### config.mk
export PLATFORM = ihp-sg13g2
export DESIGN_NAME = fsm_5_states
export DESIGN_NICKNAME = d
export VERILOG_FILES = /design/src/rtl/fsm_5_states.sv
export SDC_FILE = /design/constraint.sdc
export NUM_CORES = 1
export LEC_CHECK = 0
export BUFFER_PORTS_ARGS = -buffer_cell sg13g2_buf_2
export CAP_MARGIN = 10
export CORE_AREA = 18 18 81 84
export CTS_BUF_LIST = sg13g2_buf_4 sg13g2_buf_8
export DETAILED_ROUTE_END_ITERATION = 8
export DIE_AREA = 0 0 99 102
export GPL_TIMING_DRIVEN = 0
export PLACE_DENSITY = 0.61
export SYNTH_ARGS = -nofsm -noshare
export SYNTH_HDL_FRONTEND = slang
export SYNTH_SLANG_ARGS = --single-unit
### constraint.sdc
create_clock -name clock -period 0.9 [get_ports clock]
set_input_delay 0.09 -clock clock [delete_from_list [all_inputs] [get_ports clock]]
set_output_delay 0.09 -clock clock [all_outputs]
set_load 0.02 [all_outputs]
### src/rtl/fsm_5_states.sv
// fsm_5_states: five-state round-robin sequencer with run-time state codes.
// The current state arrives on a (normally y fed straight back), and the
// registered next state leaves on y. State codes c0..c4 and the advance
// conditions i0..i4 are supplied at run time.
module fsm_5_states (
  input  logic       clock,
  input  logic       reset,
  input  logic       i0,
  input  logic       i1,
  input  logic       i2,
  input  logic       i3,
  input  logic       i4,
  input  logic [2:0] c0,
  input  logic [2:0] c1,
  input  logic [2:0] c2,
  input  logic [2:0] c3,
  input  logic [2:0] c4,
  input  logic       en,
  input  logic [2:0] a,
  output logic [2:0] y
);

  logic [2:0] nxt_d;
  logic [2:0] y_q;

  // Next-state selection: the first state code equal to a decides the result.
  // A matching code with its advance condition low self-loops, and later
  // duplicate codes are never consulted. An unmatched a is passed through
  // unchanged, with no recovery.
  always_comb begin
    nxt_d = a;
    if (a == c0) begin
      if (i0) begin
        nxt_d = c1;
      end else begin
        nxt_d = a;
      end
    end else if (a == c1) begin
      if (i1) begin
        nxt_d = c2;
      end else begin
        nxt_d = a;
      end
    end else if (a == c2) begin
      if (i2) begin
        nxt_d = c3;
      end else begin
        nxt_d = a;
      end
    end else if (a == c3) begin
      if (i3) begin
        nxt_d = c4;
      end else begin
        nxt_d = a;
      end
    end else if (a == c4) begin
      if (i4) begin
        nxt_d = c0;
      end else begin
        nxt_d = a;
      end
    end else begin
      nxt_d = a;
    end
  end

  // State register: reset clears it asynchronously, and en gates each update.
  always_ff @(posedge clock or negedge reset) begin
    if (!reset) begin
      y_q <= 3'd0;
    end else if (en) begin
      y_q <= nxt_d;
    end else begin
      y_q <= y_q;
    end
  end

  assign y = y_q;

endmodule

==> out/metrics.yaml, run 1 <==
power:
  p_total_mw: 0.659
  power_density_nw_per_um2: 442
  leakage_nw: 164
  ir_drop_mv: 1.68
sta:
  hold_violations: 0
  slew_viol_final: 0
  timing.final.crit_share_pct: 92.4
  slew_headroom_pct: 91.5
  rsz0062_at_grt: "no"
  timing.hold.ws_ns: 0.118
  min_period_ns: 0.832
  fmax_ghz: 1.20
  skew_ns: 0
  worstMarginPinSlew_ns: 0.213
  drv_fanout: 0
  setup_viol: 0
clock_network:
  clk_latency_ns: 0.15
  hold_buffers: 0
  cts_buffers: 3
  cts_root_buffer: "buf_4"
  h-tree-depth: 1
  tritoncts: "done"
  clock_sinks: 3
  clock_path_buffers: 2
  cts.clk_slew.worst_paths_ns: 0.03
finish:
  num_antenna_cells: 0
  drive_gt1_share_pct: 36.7
  layout_commonest_cell: "buf_2"
  nNetsFinal: 136
  finish.instance_area_sq_um: 1490
  largest_reg_flops: 3
  final_cells: 109
  mostFrequentLayoutCells: "buf_2 (25), o21ai_1 (10), mux2_1 (9), xor2_1 (9), xnor2_1 (6)"
  synthToLayoutAreaGrowth_pct: 35.4
setup_path:
  rrSetupSlack_ns: 0.44
  rr_startpoint: "y[0]"
  rr_endpoint: "y[0]"
  endpoint_kind: "flip-flop"
  startpoint_type: "input pin"
  crit_start: "a[0]"
  worstSetupPathType: "input pin to flip-flop"
  cp-endpoint: "y[2]"
  cp.required_ns: 0.93
  worst-path-max-fanout: 8
  arrival_ns: 0.86
  worst_r2r_path_depth: 2
floorplanning:
  fp.coreArea_sq_um: 4010
  die_area_sq_um: 10100
  tapCellCount: 0
  ioPinCount: 29
  start_util_pct: 27.5
  die_y_microns: 102
  die_width_microns: 99
  rows: 17
detailed_routing:
  metal4_wirelength_microns: 14
  drt_iter0_drc: 19
  num_vias: 613
  dr.pass1.iters: 4
  wl_metal3_microns: 837
  ant_nets: 0
  wl_per_cell_microns: 23.3
  wl_microns: 2540
  drc: 0
  via_per_inst: 5.62
  routedLengthmetal2_microns: 1690
run:
  cap_violations: 0
global_route:
  overflow: 0
  grt_antenna_before_repair: 0
  groute.usage.overall_pct: 3.68
  grt_pass1_wl_microns: 4100
  grt_max_degree: 9
  first_global_vias: 659
yosys:
  synth_mux_area_share_pct: 18.5
  ys_seq_area_share_pct: 13.3
  synth_nets: 98
  yosys.area_share.xor_xnor_pct: 19.8
  post_synth_instance_area_sq_um: 1100
  synth_top_area_share_pct: 14.8
  ys_seq_elements: 3
  yosysUniqueCellTypes: 19
  synth_area_leaders: "mux2_1 (15%), dfrbpq_1 (13%), buf_16 (12%)"
  synth_comb_area_leader: "XOR/XNOR gates"
  synth_top_area_cell: "mux2_1"
  syn_inst: 72
  synthesis.area_per_instance_sq_um: 15.3
  synth_compound_area_share_pct: 17.3
  synth_simple_gate_area_share_pct: 17.3
  synth_warnings: 1
place:
  placedCellCount: 100
  hpwl_microns: 2240
  place.port_buffers: 25
  place_area_sq_um: 1350
  gp_congestion: 0.475
run_status:
  run_status: "finished clean"
min_path:
  hold_path_class: "input pin to asynchronous set/reset pin"
area by class of cell:
| class | count | area, sq um |
|---|---|---|
| Clock inverter | 1 | 5.44 |
| Buffer | 3 | 136 |
| Multi-Input combinational cell | 63 | 802 |
| Inverter | 3 | 16.3 |
| Timing Repair Buffer | 33 | 341 |
| Fill cell | 286 | 2520 |
| Clock buffer | 3 | 43.5 |
| Sequential cell | 3 | 147 |
per-layer routing:
metal / global-route usage (%) / share of wire, %
Metal5: 0 / 0.039
Metal3: 4.61 / 33
Metal4: 0 / 0.55
Metal2: 10.8 / 66
cell usage after synthesis (all sizes together):
cell,instances
xor2,9
mux2,11
a21oi,1
nand2b,5
nor4,1
o21ai,10
a221oi,4
dfrbpq,3
nand4,1
buf,3
and2,1
nand3,2
nand2,4
a22oi,3
nor2b,2
xnor2,6
nor3,3
inv,3
how the worst min path moves through the flow:
| stage | to | slack, ns | cells after the start |
|---|---|---|---|
| finish | y[0] | 0.12 | 1 |
| global route | y[0] | 0.12 | 1 |
| CTS | y[0] | 0.12 | 1 |
| detailed placement | y[0] | 0.28 | 1 |
| global placement | y[1] | 0.27 | 1 |
| floorplan | y[0] | 0.19 | 0 |
critical path: stages:
cell	delay, ns
buf_16	0.06
buf_8	0.08
xnor2_1	0.08
nand4_1	0.13
buf_4	0.11
mux2_1	0.12
o21ai_1	0.10
a22oi_1	0.08
kinds of logic after synthesis:
logic type / count (synthesis)
and+or+nand+nor: 19
AOI/OAI and AO/OA: 18
xor gates and xnor gates: 15
muxes: 11
buffers and inverters: 6
DFF: 3
where the power goes:
| group | internal (mW) | total [mW] | switching (mW) |
|---|---|---|---|
| combinational | 0.156 | 0.279 | 0.123 |
| clock | 0.124 | 0.170 | 0.0454 |
| sequential | 0.205 | 0.211 | 0.00646 |
per-stage QoR:
step | worst slack (ns) | TNS (ns) | utilization, %
after floorplan | 0.0124 | 0 | -
after global placement | -0.0945 | -0.214 | 33.1
after detailed placement | -0.331 | -0.966 | 33.7
after CTS | 0.0119 | 0 | 35.7
after global routing | 0.0238 | 0 | 37.2
final | 0.0682 | 0 | 37.2
what timing repair did:
action / in CTS / in global routing
setup buffers: 1 / 4
setup endpoints to repair: 3 / 3
gates resized for setup: 5 / 4
pin swaps: 1 / 5
Power figures use the tool's default switching activity.
==> inputs of run 2 (changes only) <==
--- a/config.mk
+++ b/config.mk
@@ -12,7 +12,7 @@
 export DETAILED_ROUTE_END_ITERATION = 8
 export DIE_AREA = 0 0 99 102
 export GPL_TIMING_DRIVEN = 0
-export PLACE_DENSITY = 0.61
+export PLACE_DENSITY = 0.6
 export SYNTH_ARGS = -nofsm -noshare
 export SYNTH_HDL_FRONTEND = slang
 export SYNTH_SLANG_ARGS = --single-unit
==> constraint.sdc (replaced) <==
create_clock -name clock -period 0.8 [get_ports clock]
set_input_delay 0.08 -clock clock [delete_from_list [all_inputs] [get_ports clock]]
set_output_delay 0.08 -clock clock [all_outputs]
set_load 0.02 [all_outputs]
==> run 2 against run 1 <==
  * Final cell count increased by 1.8%
  * Total power increased by 17%
  * Clock skew unchanged
  * Global-route usage increased by 0.24 points
  * Clock power increased by 12%
  * Critical endpoint unchanged
==> out/metrics.yaml, run 2 (synthesis results as in run 1) <==
floorplanning:
  die_area_sq_um: 10100  # unchanged
  ioPinCount: 29  # unchanged
  die_width_microns: 99  # unchanged
  fp.coreArea_sq_um: 4010  # unchanged
  tapCellCount: 0  # unchanged
  die_y_microns: 102  # unchanged
  rows: 17  # unchanged
  start_util_pct: 27.5  # unchanged
power:
  p_total_mw: 0.772  # was 0.659 mW
  power_density_nw_per_um2: 485  # was 442 nW/um^2
  seqPwrFrac_pct: 30.8  # was 32.0%
  power_switching_mw: 0.207  # was 0.175 mW
  clkPwrFrac_pct: 24.8  # was 25.7%
  leakage_nw: 163  # was 164 nW
  comb_power_share_pct: 44.4  # was 42.3%
  switching_share_pct: 26.8  # was 26.5%
  ir_drop_mv: 1.01  # was 1.68 mV
  intPower_mw: 0.565  # was 0.485 mW
setup_path:
  max_stage_delay_ns: 0.12  # was 0.13 ns
  crit_start: "a[1]"  # was a[0]
  rr_startpoint: "y[1]"  # was y[0]
  endpoint_kind: "flip-flop"  # unchanged
  startpoint_type: "input pin"  # unchanged
  cp.required_ns: 0.83  # was 0.93 ns
  arrival_ns: 0.82  # was 0.86 ns
  path_common_cell: "buf_16"
  worst-path-max-fanout: 8  # unchanged
  crit_chain: "buf_16 > buf_16 > xnor2_1 > nand4_1 > buf_4 > mux2_1 > o21ai_1 > a22oi_1"  # was buf_16 > buf_8 > xnor2_1 > nand4_1 > buf_4 > mux2_1 > o21ai_1 > a22oi_1
  cpMaxStageDelayCell: "mux2_1"  # was nand4_1
  worstSetupPathType: "input pin to flip-flop"  # unchanged
sta:
  fmax_ghz: 1.26
  slew_viol_final: 0  # unchanged
  drv_fanout: 0  # unchanged
  min_period_ns: 0.791
  worstMarginPinSlew_ns: 0.205  # was 0.213 ns
  timing.final.crit_share_pct: 98.9
  setup_viol: 0  # unchanged
  skew_ns: 0  # unchanged
  timing.hold.ws_ns: 0.111  # was 0.118 ns
  final.setup.tns_ns: 0  # unchanged
  slew_headroom_pct: 91.8  # was 91.5%
  hold_violations: 0  # unchanged
  worst_slack_ns: 0.00893  # was 0.0682 ns
  rsz0062_at_grt: "yes"  # was no
detailed_routing:
  drc: 0  # unchanged
  metal4_wirelength_microns: 36  # was 14 microns
  wl_per_cell_microns: 24.9  # was 23.3 microns
  via_per_inst: 5.60  # was 5.62
  wl_microns: 2770  # was 2540 microns
  ant_nets: 0  # unchanged
  routedLengthmetal2_microns: 1840  # was 1690 microns
  drt_iter0_drc: 45  # was 19
  wl_metal3_microns: 890  # was 837 microns
  num_vias: 622  # was 613
  dr.pass1.iters: 4  # unchanged
finish:
  utilization_pct: 39.7  # was 37.2%
  layout_commonest_cell: "buf_2"  # unchanged
  nNetsFinal: 138  # was 136
  num_antenna_cells: 0  # unchanged
  final_cells: 111  # was 109
  largest_reg_flops: 3  # unchanged
  mostFrequentLayoutCells: "buf_2 (26), o21ai_1 (10), mux2_1 (9), xor2_1 (9)"  # was buf_2 (25), o21ai_1 (10), mux2_1 (9), xor2_1 (9), xnor2_1 (6)
  drive_gt1_share_pct: 38.7  # was 36.7%
  finish.instance_area_sq_um: 1590  # was 1490 sq um
  synthToLayoutAreaGrowth_pct: 44.5  # was 35.4%
global_route:
  grt_antenna_before_repair: 0  # unchanged
  first_global_vias: 628  # was 659
  groute.usage.overall_pct: 3.92  # was 3.68%
  grt_max_degree: 9  # unchanged
  use_metal2_pct: 12.1  # was 10.8%
  overflow: 0  # unchanged
  grt_pass1_wl_microns: 4310  # was 4100 microns
  grt-busiest-layer: "Metal2"  # unchanged
  gr-usage-metal4_pct: 0  # unchanged
  globalRoutemetal3Util_pct: 4.42  # was 4.61%
min_path:
  hold_path_class: "input pin to asynchronous set/reset pin"  # unchanged
place:
  place_ws_ns: -0.413  # was -0.331 ns
  place_area_sq_um: 1350  # unchanged
  place.port_buffers: 25  # unchanged
  hpwl_microns: 2330  # was 2240 microns
  gp_congestion: 0.476  # was 0.475
  placedCellCount: 100  # unchanged
clock_network:
  cts_root_buffer: "buf_4"  # unchanged
  cts.clk_slew.worst_paths_ns: 0.03  # about the same
  h-tree-depth: 1  # unchanged
  cts_buffers: 3  # unchanged
  clk_latency_ns: 0.15  # about the same
  clock_path_buffers: 2  # unchanged
  tritoncts: "done"  # unchanged
  clock_sinks: 3  # unchanged
run:
  cap_violations: 0  # unchanged
run_status:
  run_status: "finished clean"  # unchanged
run 2: cell types whose count changed in the layout (fill, tap and decap cells not counted):
cell and delta:
nor4_2 +1, buf_16 +3, buf_4 +1, nor4_1 -1, buf_8 -3, buf_2 +1
run 2: layout make-up:
| cell class | count | area, sq um |
|---|---|---|
| repair buffers | 35 | 430 |
| inverters | 3 | 16.3 |
| clock buffers | 3 | 43.5 |
| plain buffers | 3 | 136 |
| fillers | 266 | 2420 |
| flip-flops and latches | 3 | 147 |
| clock inverters | 1 | 5.44 |
| multi-input cells | 63 | 813 |
run 2: power groups by stage:
stage | Clock [mW] | Combinational, mW | Sequential [mW]
3_3_place_gp | 0 | 0.280 | 0.239
3_5_place_dp | 0 | 0.293 | 0.240
6_report | 0.191 | 0.343 | 0.238
2_1_floorplan | 0 | 0.176 | 0.252
5_1_grt | 0.215 | 0.368 | 0.240
4_1_cts | 0.197 | 0.323 | 0.238
run 2: metal layers:
layer / part of all wire, % / vias to the layer above
Metal4: 1.3 / 0
Metal1: - / 345
Metal2: 66 / 269
Metal3: 32 / 8
Metal5: 0 / -
run 2: final timing paths:
| check | endpoint | depth (start not counted) | slack [ns] |
|---|---|---|---|
| worst max register to register | y[1] | 2 | 0.35 |
| worst max-delay path | y[2] | 8 | 0.009 |
| min in group clock | y[0] | 3 | 0.16 |
| worst min register to register | y[2] | 2 | 0.30 |
| max in group asynchronous | y[2] | 1 | 0.67 |
| worst min-delay path | y[0] | 1 | 0.11 |
run 2: what timing repair did:
item,CTS,global route
setup buffers,6,1
pin swaps,7,6
gates resized for setup,10,3
endpoints found under the setup margin,3,3
cloned,0,0
endpoints found under the hold margin,0,0
hold buffers,0,0
run 2: critical path, delay by kind of cell:
kind,cells,cell delay (ns)
multiplexers,1,0.12
AO/OA/AOI/OAI,2,0.20
buffers and inverters,3,0.23
XOR/XNOR,1,0.08
AND/OR/NAND/NOR,1,0.11
==> inputs of run 3 (changes only) <==
--- a/config.mk
+++ b/config.mk
@@ -5,6 +5,7 @@
 export SDC_FILE = /design/constraint.sdc
 export NUM_CORES = 1
 export LEC_CHECK = 0
+export ABC_AREA = 1
 export BUFFER_PORTS_ARGS = -buffer_cell sg13g2_buf_2
 export CAP_MARGIN = 10
 export CORE_AREA = 18 18 81 84
@@ -12,7 +13,7 @@
 export DETAILED_ROUTE_END_ITERATION = 8
 export DIE_AREA = 0 0 99 102
 export GPL_TIMING_DRIVEN = 0
-export PLACE_DENSITY = 0.6
+export PLACE_DENSITY = 0.61
 export SYNTH_ARGS = -nofsm -noshare
 export SYNTH_HDL_FRONTEND = slang
 export SYNTH_SLANG_ARGS = --single-unit
==> run 3 against run 2 <==
  * The run now ends with setup timing unresolved
  * First-iteration DRC count shrank 18%
  * Sequential cell count is the same
  * Die area is the same
  * Fmax shrank 1.4%
  * Design area grew 4.0%
  * Utilization grew 1.6 points
  * Critical endpoint is now y[0]
==> out/metrics.yaml, run 3 <==
floorplanning:
  ioPinCount: 29  # unchanged
  die_y_microns: 102  # unchanged
  fp.coreArea_sq_um: 4010  # unchanged
  rows: 17  # unchanged
  die_width_microns: 99  # unchanged
  die_area_sq_um: 10100  # unchanged
  tapCellCount: 0  # unchanged
  start_util_pct: 28.4  # was 27.5%
power:
  power_density_nw_per_um2: 495  # was 485 nW/um^2
  ir_drop_mv: 4.91  # was 1.01 mV
  leakage_nw: 157  # was 163 nW
  p_total_mw: 0.820  # was 0.772 mW
setup_path:
  cp.required_ns: 0.84  # was 0.83 ns
  endpoint_kind: "flip-flop"  # unchanged
  rr_startpoint: "y[0]"  # was y[1]
  rr_endpoint: "y[0]"  # was y[1]
  arrival_ns: 0.84  # was 0.82 ns
  worstSetupPathType: "input pin to flip-flop"  # unchanged
  worst_r2r_path_depth: 2  # unchanged
  rrSetupSlack_ns: 0.40  # was 0.35 ns
  worst-path-max-fanout: 6  # was 8
  startpoint_type: "input pin"  # unchanged
global_route:
  groute.usage.overall_pct: 4.13  # was 3.92%
  grt-busiest-layer: "Metal2"  # unchanged
  grt_antenna_before_repair: 0  # unchanged
  overflow: 0  # unchanged
  use_metal2_pct: 11.0  # was 12.1%
  grt_max_degree: 9  # unchanged
  globalRoutemetal3Util_pct: 5.98  # was 4.42%
  gr-usage-metal4_pct: 0  # unchanged
  first_global_vias: 781  # was 628
  grt_pass1_wl_microns: 4660  # was 4310 microns
yosys:
  post_synth_instance_area_sq_um: 1140  # was 1100 sq um
  ys.flop_type: "dfrbpq_1"  # unchanged
  ys_seq_area_share_pct: 12.9  # was 13.3%
  yosysUniqueCellTypes: 17  # was 19
  synth_nets: 131  # was 98
  syn_inst: 105  # was 72
  synth_top_area_cell: "nand2_1"  # was mux2_1
  synthesis.area_per_instance_sq_um: 10.8  # was 15.3 sq um
  post-synth-top-count-cell: "nand2_1"  # was o21ai_1
  ys_seq_elements: 3  # unchanged
  synth_top_area_share_pct: 17.2  # was 14.8%
  synth_area_leaders: "nand2_1 (17%), dfrbpq_1 (13%), xnor2_1 (13%)"  # was mux2_1 (15%), dfrbpq_1 (13%), buf_16 (12%)
  synthTopCellsByCount: "nand2_1 (27), o21ai_1 (11), xnor2_1 (10)"  # was o21ai_1 (10), mux2_1 (9), xor2_1 (9)
  synth_warnings: 1  # unchanged
place:
  place.port_buffers: 25  # unchanged
  place_ws_ns: -0.410  # was -0.413 ns
  gp_congestion: 0.508  # was 0.476
  place_area_sq_um: 1400  # was 1350 sq um
  hpwl_microns: 2240  # was 2330 microns
sta:
  worstMarginPinSlew_ns: 0.128  # was 0.205 ns
  slew_viol_final: 0  # unchanged
  slew_headroom_pct: 94.9  # was 91.8%
  drv_fanout: 0  # unchanged
  skew_ns: 0  # unchanged
  timing.final.crit_share_pct: 100  # was 98.9%
  fmax_ghz: 1.25  # was 1.26 GHz
  worst_slack_ns: -0.00245  # was 0.00893 ns
  hold_violations: 0  # unchanged
  min_period_ns: 0.802  # was 0.791 ns
  setup_viol: 1  # was 0
  rsz0062_at_grt: "yes"  # unchanged
  final.setup.tns_ns: -0.00245  # was 0 ns
clock_network:
  clk_latency_ns: 0.15  # about the same
  h-tree-depth: 1  # unchanged
  hold_buffers: 0  # unchanged
  clock_path_buffers: 2  # unchanged
  clock_sinks: 3  # unchanged
  cts_buffers: 3  # unchanged
  cts_root_buffer: "buf_4"  # unchanged
  tritoncts: "done"  # unchanged
  cts.clk_slew.worst_paths_ns: 0.03  # about the same
detailed_routing:
  wl_microns: 2800  # was 2770 microns
  dr.pass1.iters: 4  # unchanged
  drc: 0  # unchanged
  wl_per_cell_microns: 19.5  # was 24.9 microns
  num_vias: 733  # was 622
  drt_iter0_drc: 37  # was 45
  via_per_inst: 5.09  # was 5.60
  ant_nets: 0  # unchanged
min_path:
  hold_path_class: "input pin to asynchronous set/reset pin"  # unchanged
run_status:
  violations: "setup timing"
  run_status: "finished with violations"  # was finished clean
finish:
  drive_gt1_share_pct: 40.3  # was 38.7%
  synthToLayoutAreaGrowth_pct: 45.5  # was 44.5%
  layout_commonest_cell: "buf_2"  # unchanged
  utilization_pct: 41.3  # was 39.7%
  num_antenna_cells: 0  # unchanged
  nNetsFinal: 171  # was 138
  mostFrequentLayoutCells: "buf_2 (27), nand2_1 (16), nand2_2 (12)"  # was buf_2 (26), o21ai_1 (10), mux2_1 (9), xor2_1 (9)
  finish.instance_area_sq_um: 1650  # was 1590 sq um
  largest_reg_flops: 3  # unchanged
run:
  cap_violations: 0  # unchanged
==> run 3: how the worst max path moves through the flow <==
stage          slack [ns]  depth (start not counted)  endpoint  start
5_1_grt             -0.08                         10      y[2]  c4[1]
4_1_cts            0.0008                         12      y[0]   a[1]
3_3_place_gp        -0.13                         11      y[1]   a[2]
6_report           -0.002                         13      y[0]   a[0]
2_1_floorplan       -0.04                         12      y[0]   a[0]
3_5_place_dp        -0.41                         12      y[0]   a[0]
==> run 3: worst max-delay path: stages <==
cell,delay [ns]
buf_16,0.06
buf_16,0.07
xnor2_1,0.07
nand3_1,0.12
buf_1,0.10
inv_2,0.04
a21oi_2,0.03
nand2_2,0.04
nand2_2,0.06
nand2_2,0.04
nand2_2,0.05
nand2_2,0.03
nand2_2,0.04
==> run 3: metrics by stage <==
step           cells  hold slack, ns
2_1_floorplan    105           0.177
3_3_place_gp     130           0.264
5_1_grt          144           0.105
4_1_cts          139           0.107
3_5_place_dp     132           0.268
6_report         144           0.107
==> run 3: power breakdown <==
part	total, mW	switching, mW	internal, mW
logic	0.378	0.187	0.191
clock network	0.196	0.0557	0.140
registers	0.246	0.00812	0.238
total	0.820	0.250	0.569
==> run 3: layout make-up <==
| cell class | instances | area, sq um |
|---|---|---|
| Clock inverter | 1 | 5.44 |
| Fill cell | 272 | 2360 |
| Sequential cell | 3 | 147 |
| Timing Repair Buffer | 35 | 386 |
| Inverter | 9 | 54.4 |
| Buffer | 3 | 114 |
| Clock buffer | 3 | 43.5 |
| Multi-Input combinational cell | 90 | 904 |
==> run 3: kinds of logic (layout without fill, tap and decap cells) <==
kind of cell	after synthesis	in the layout	share of synthesized area, %
buf+inv	12	51	12.8
xor+xnor	15	15	19.1
compound gates	20	20	15.9
simple gates	55	55	39.2
flops	3	3	12.9
==> run 3: what timing repair did <==
action,in CTS,in global routing
gates cloned,0,0
pin swaps,5,4
setup endpoints to repair,3,3
setup buffers,3,5
gates resized for setup,9,17
==> run 3: per-layer routing <==
layer,vias up,routed length (microns)
Metal1,418,-
Metal2,301,1500
Metal3,14,1230
Metal4,0,62
Metal5,-,0
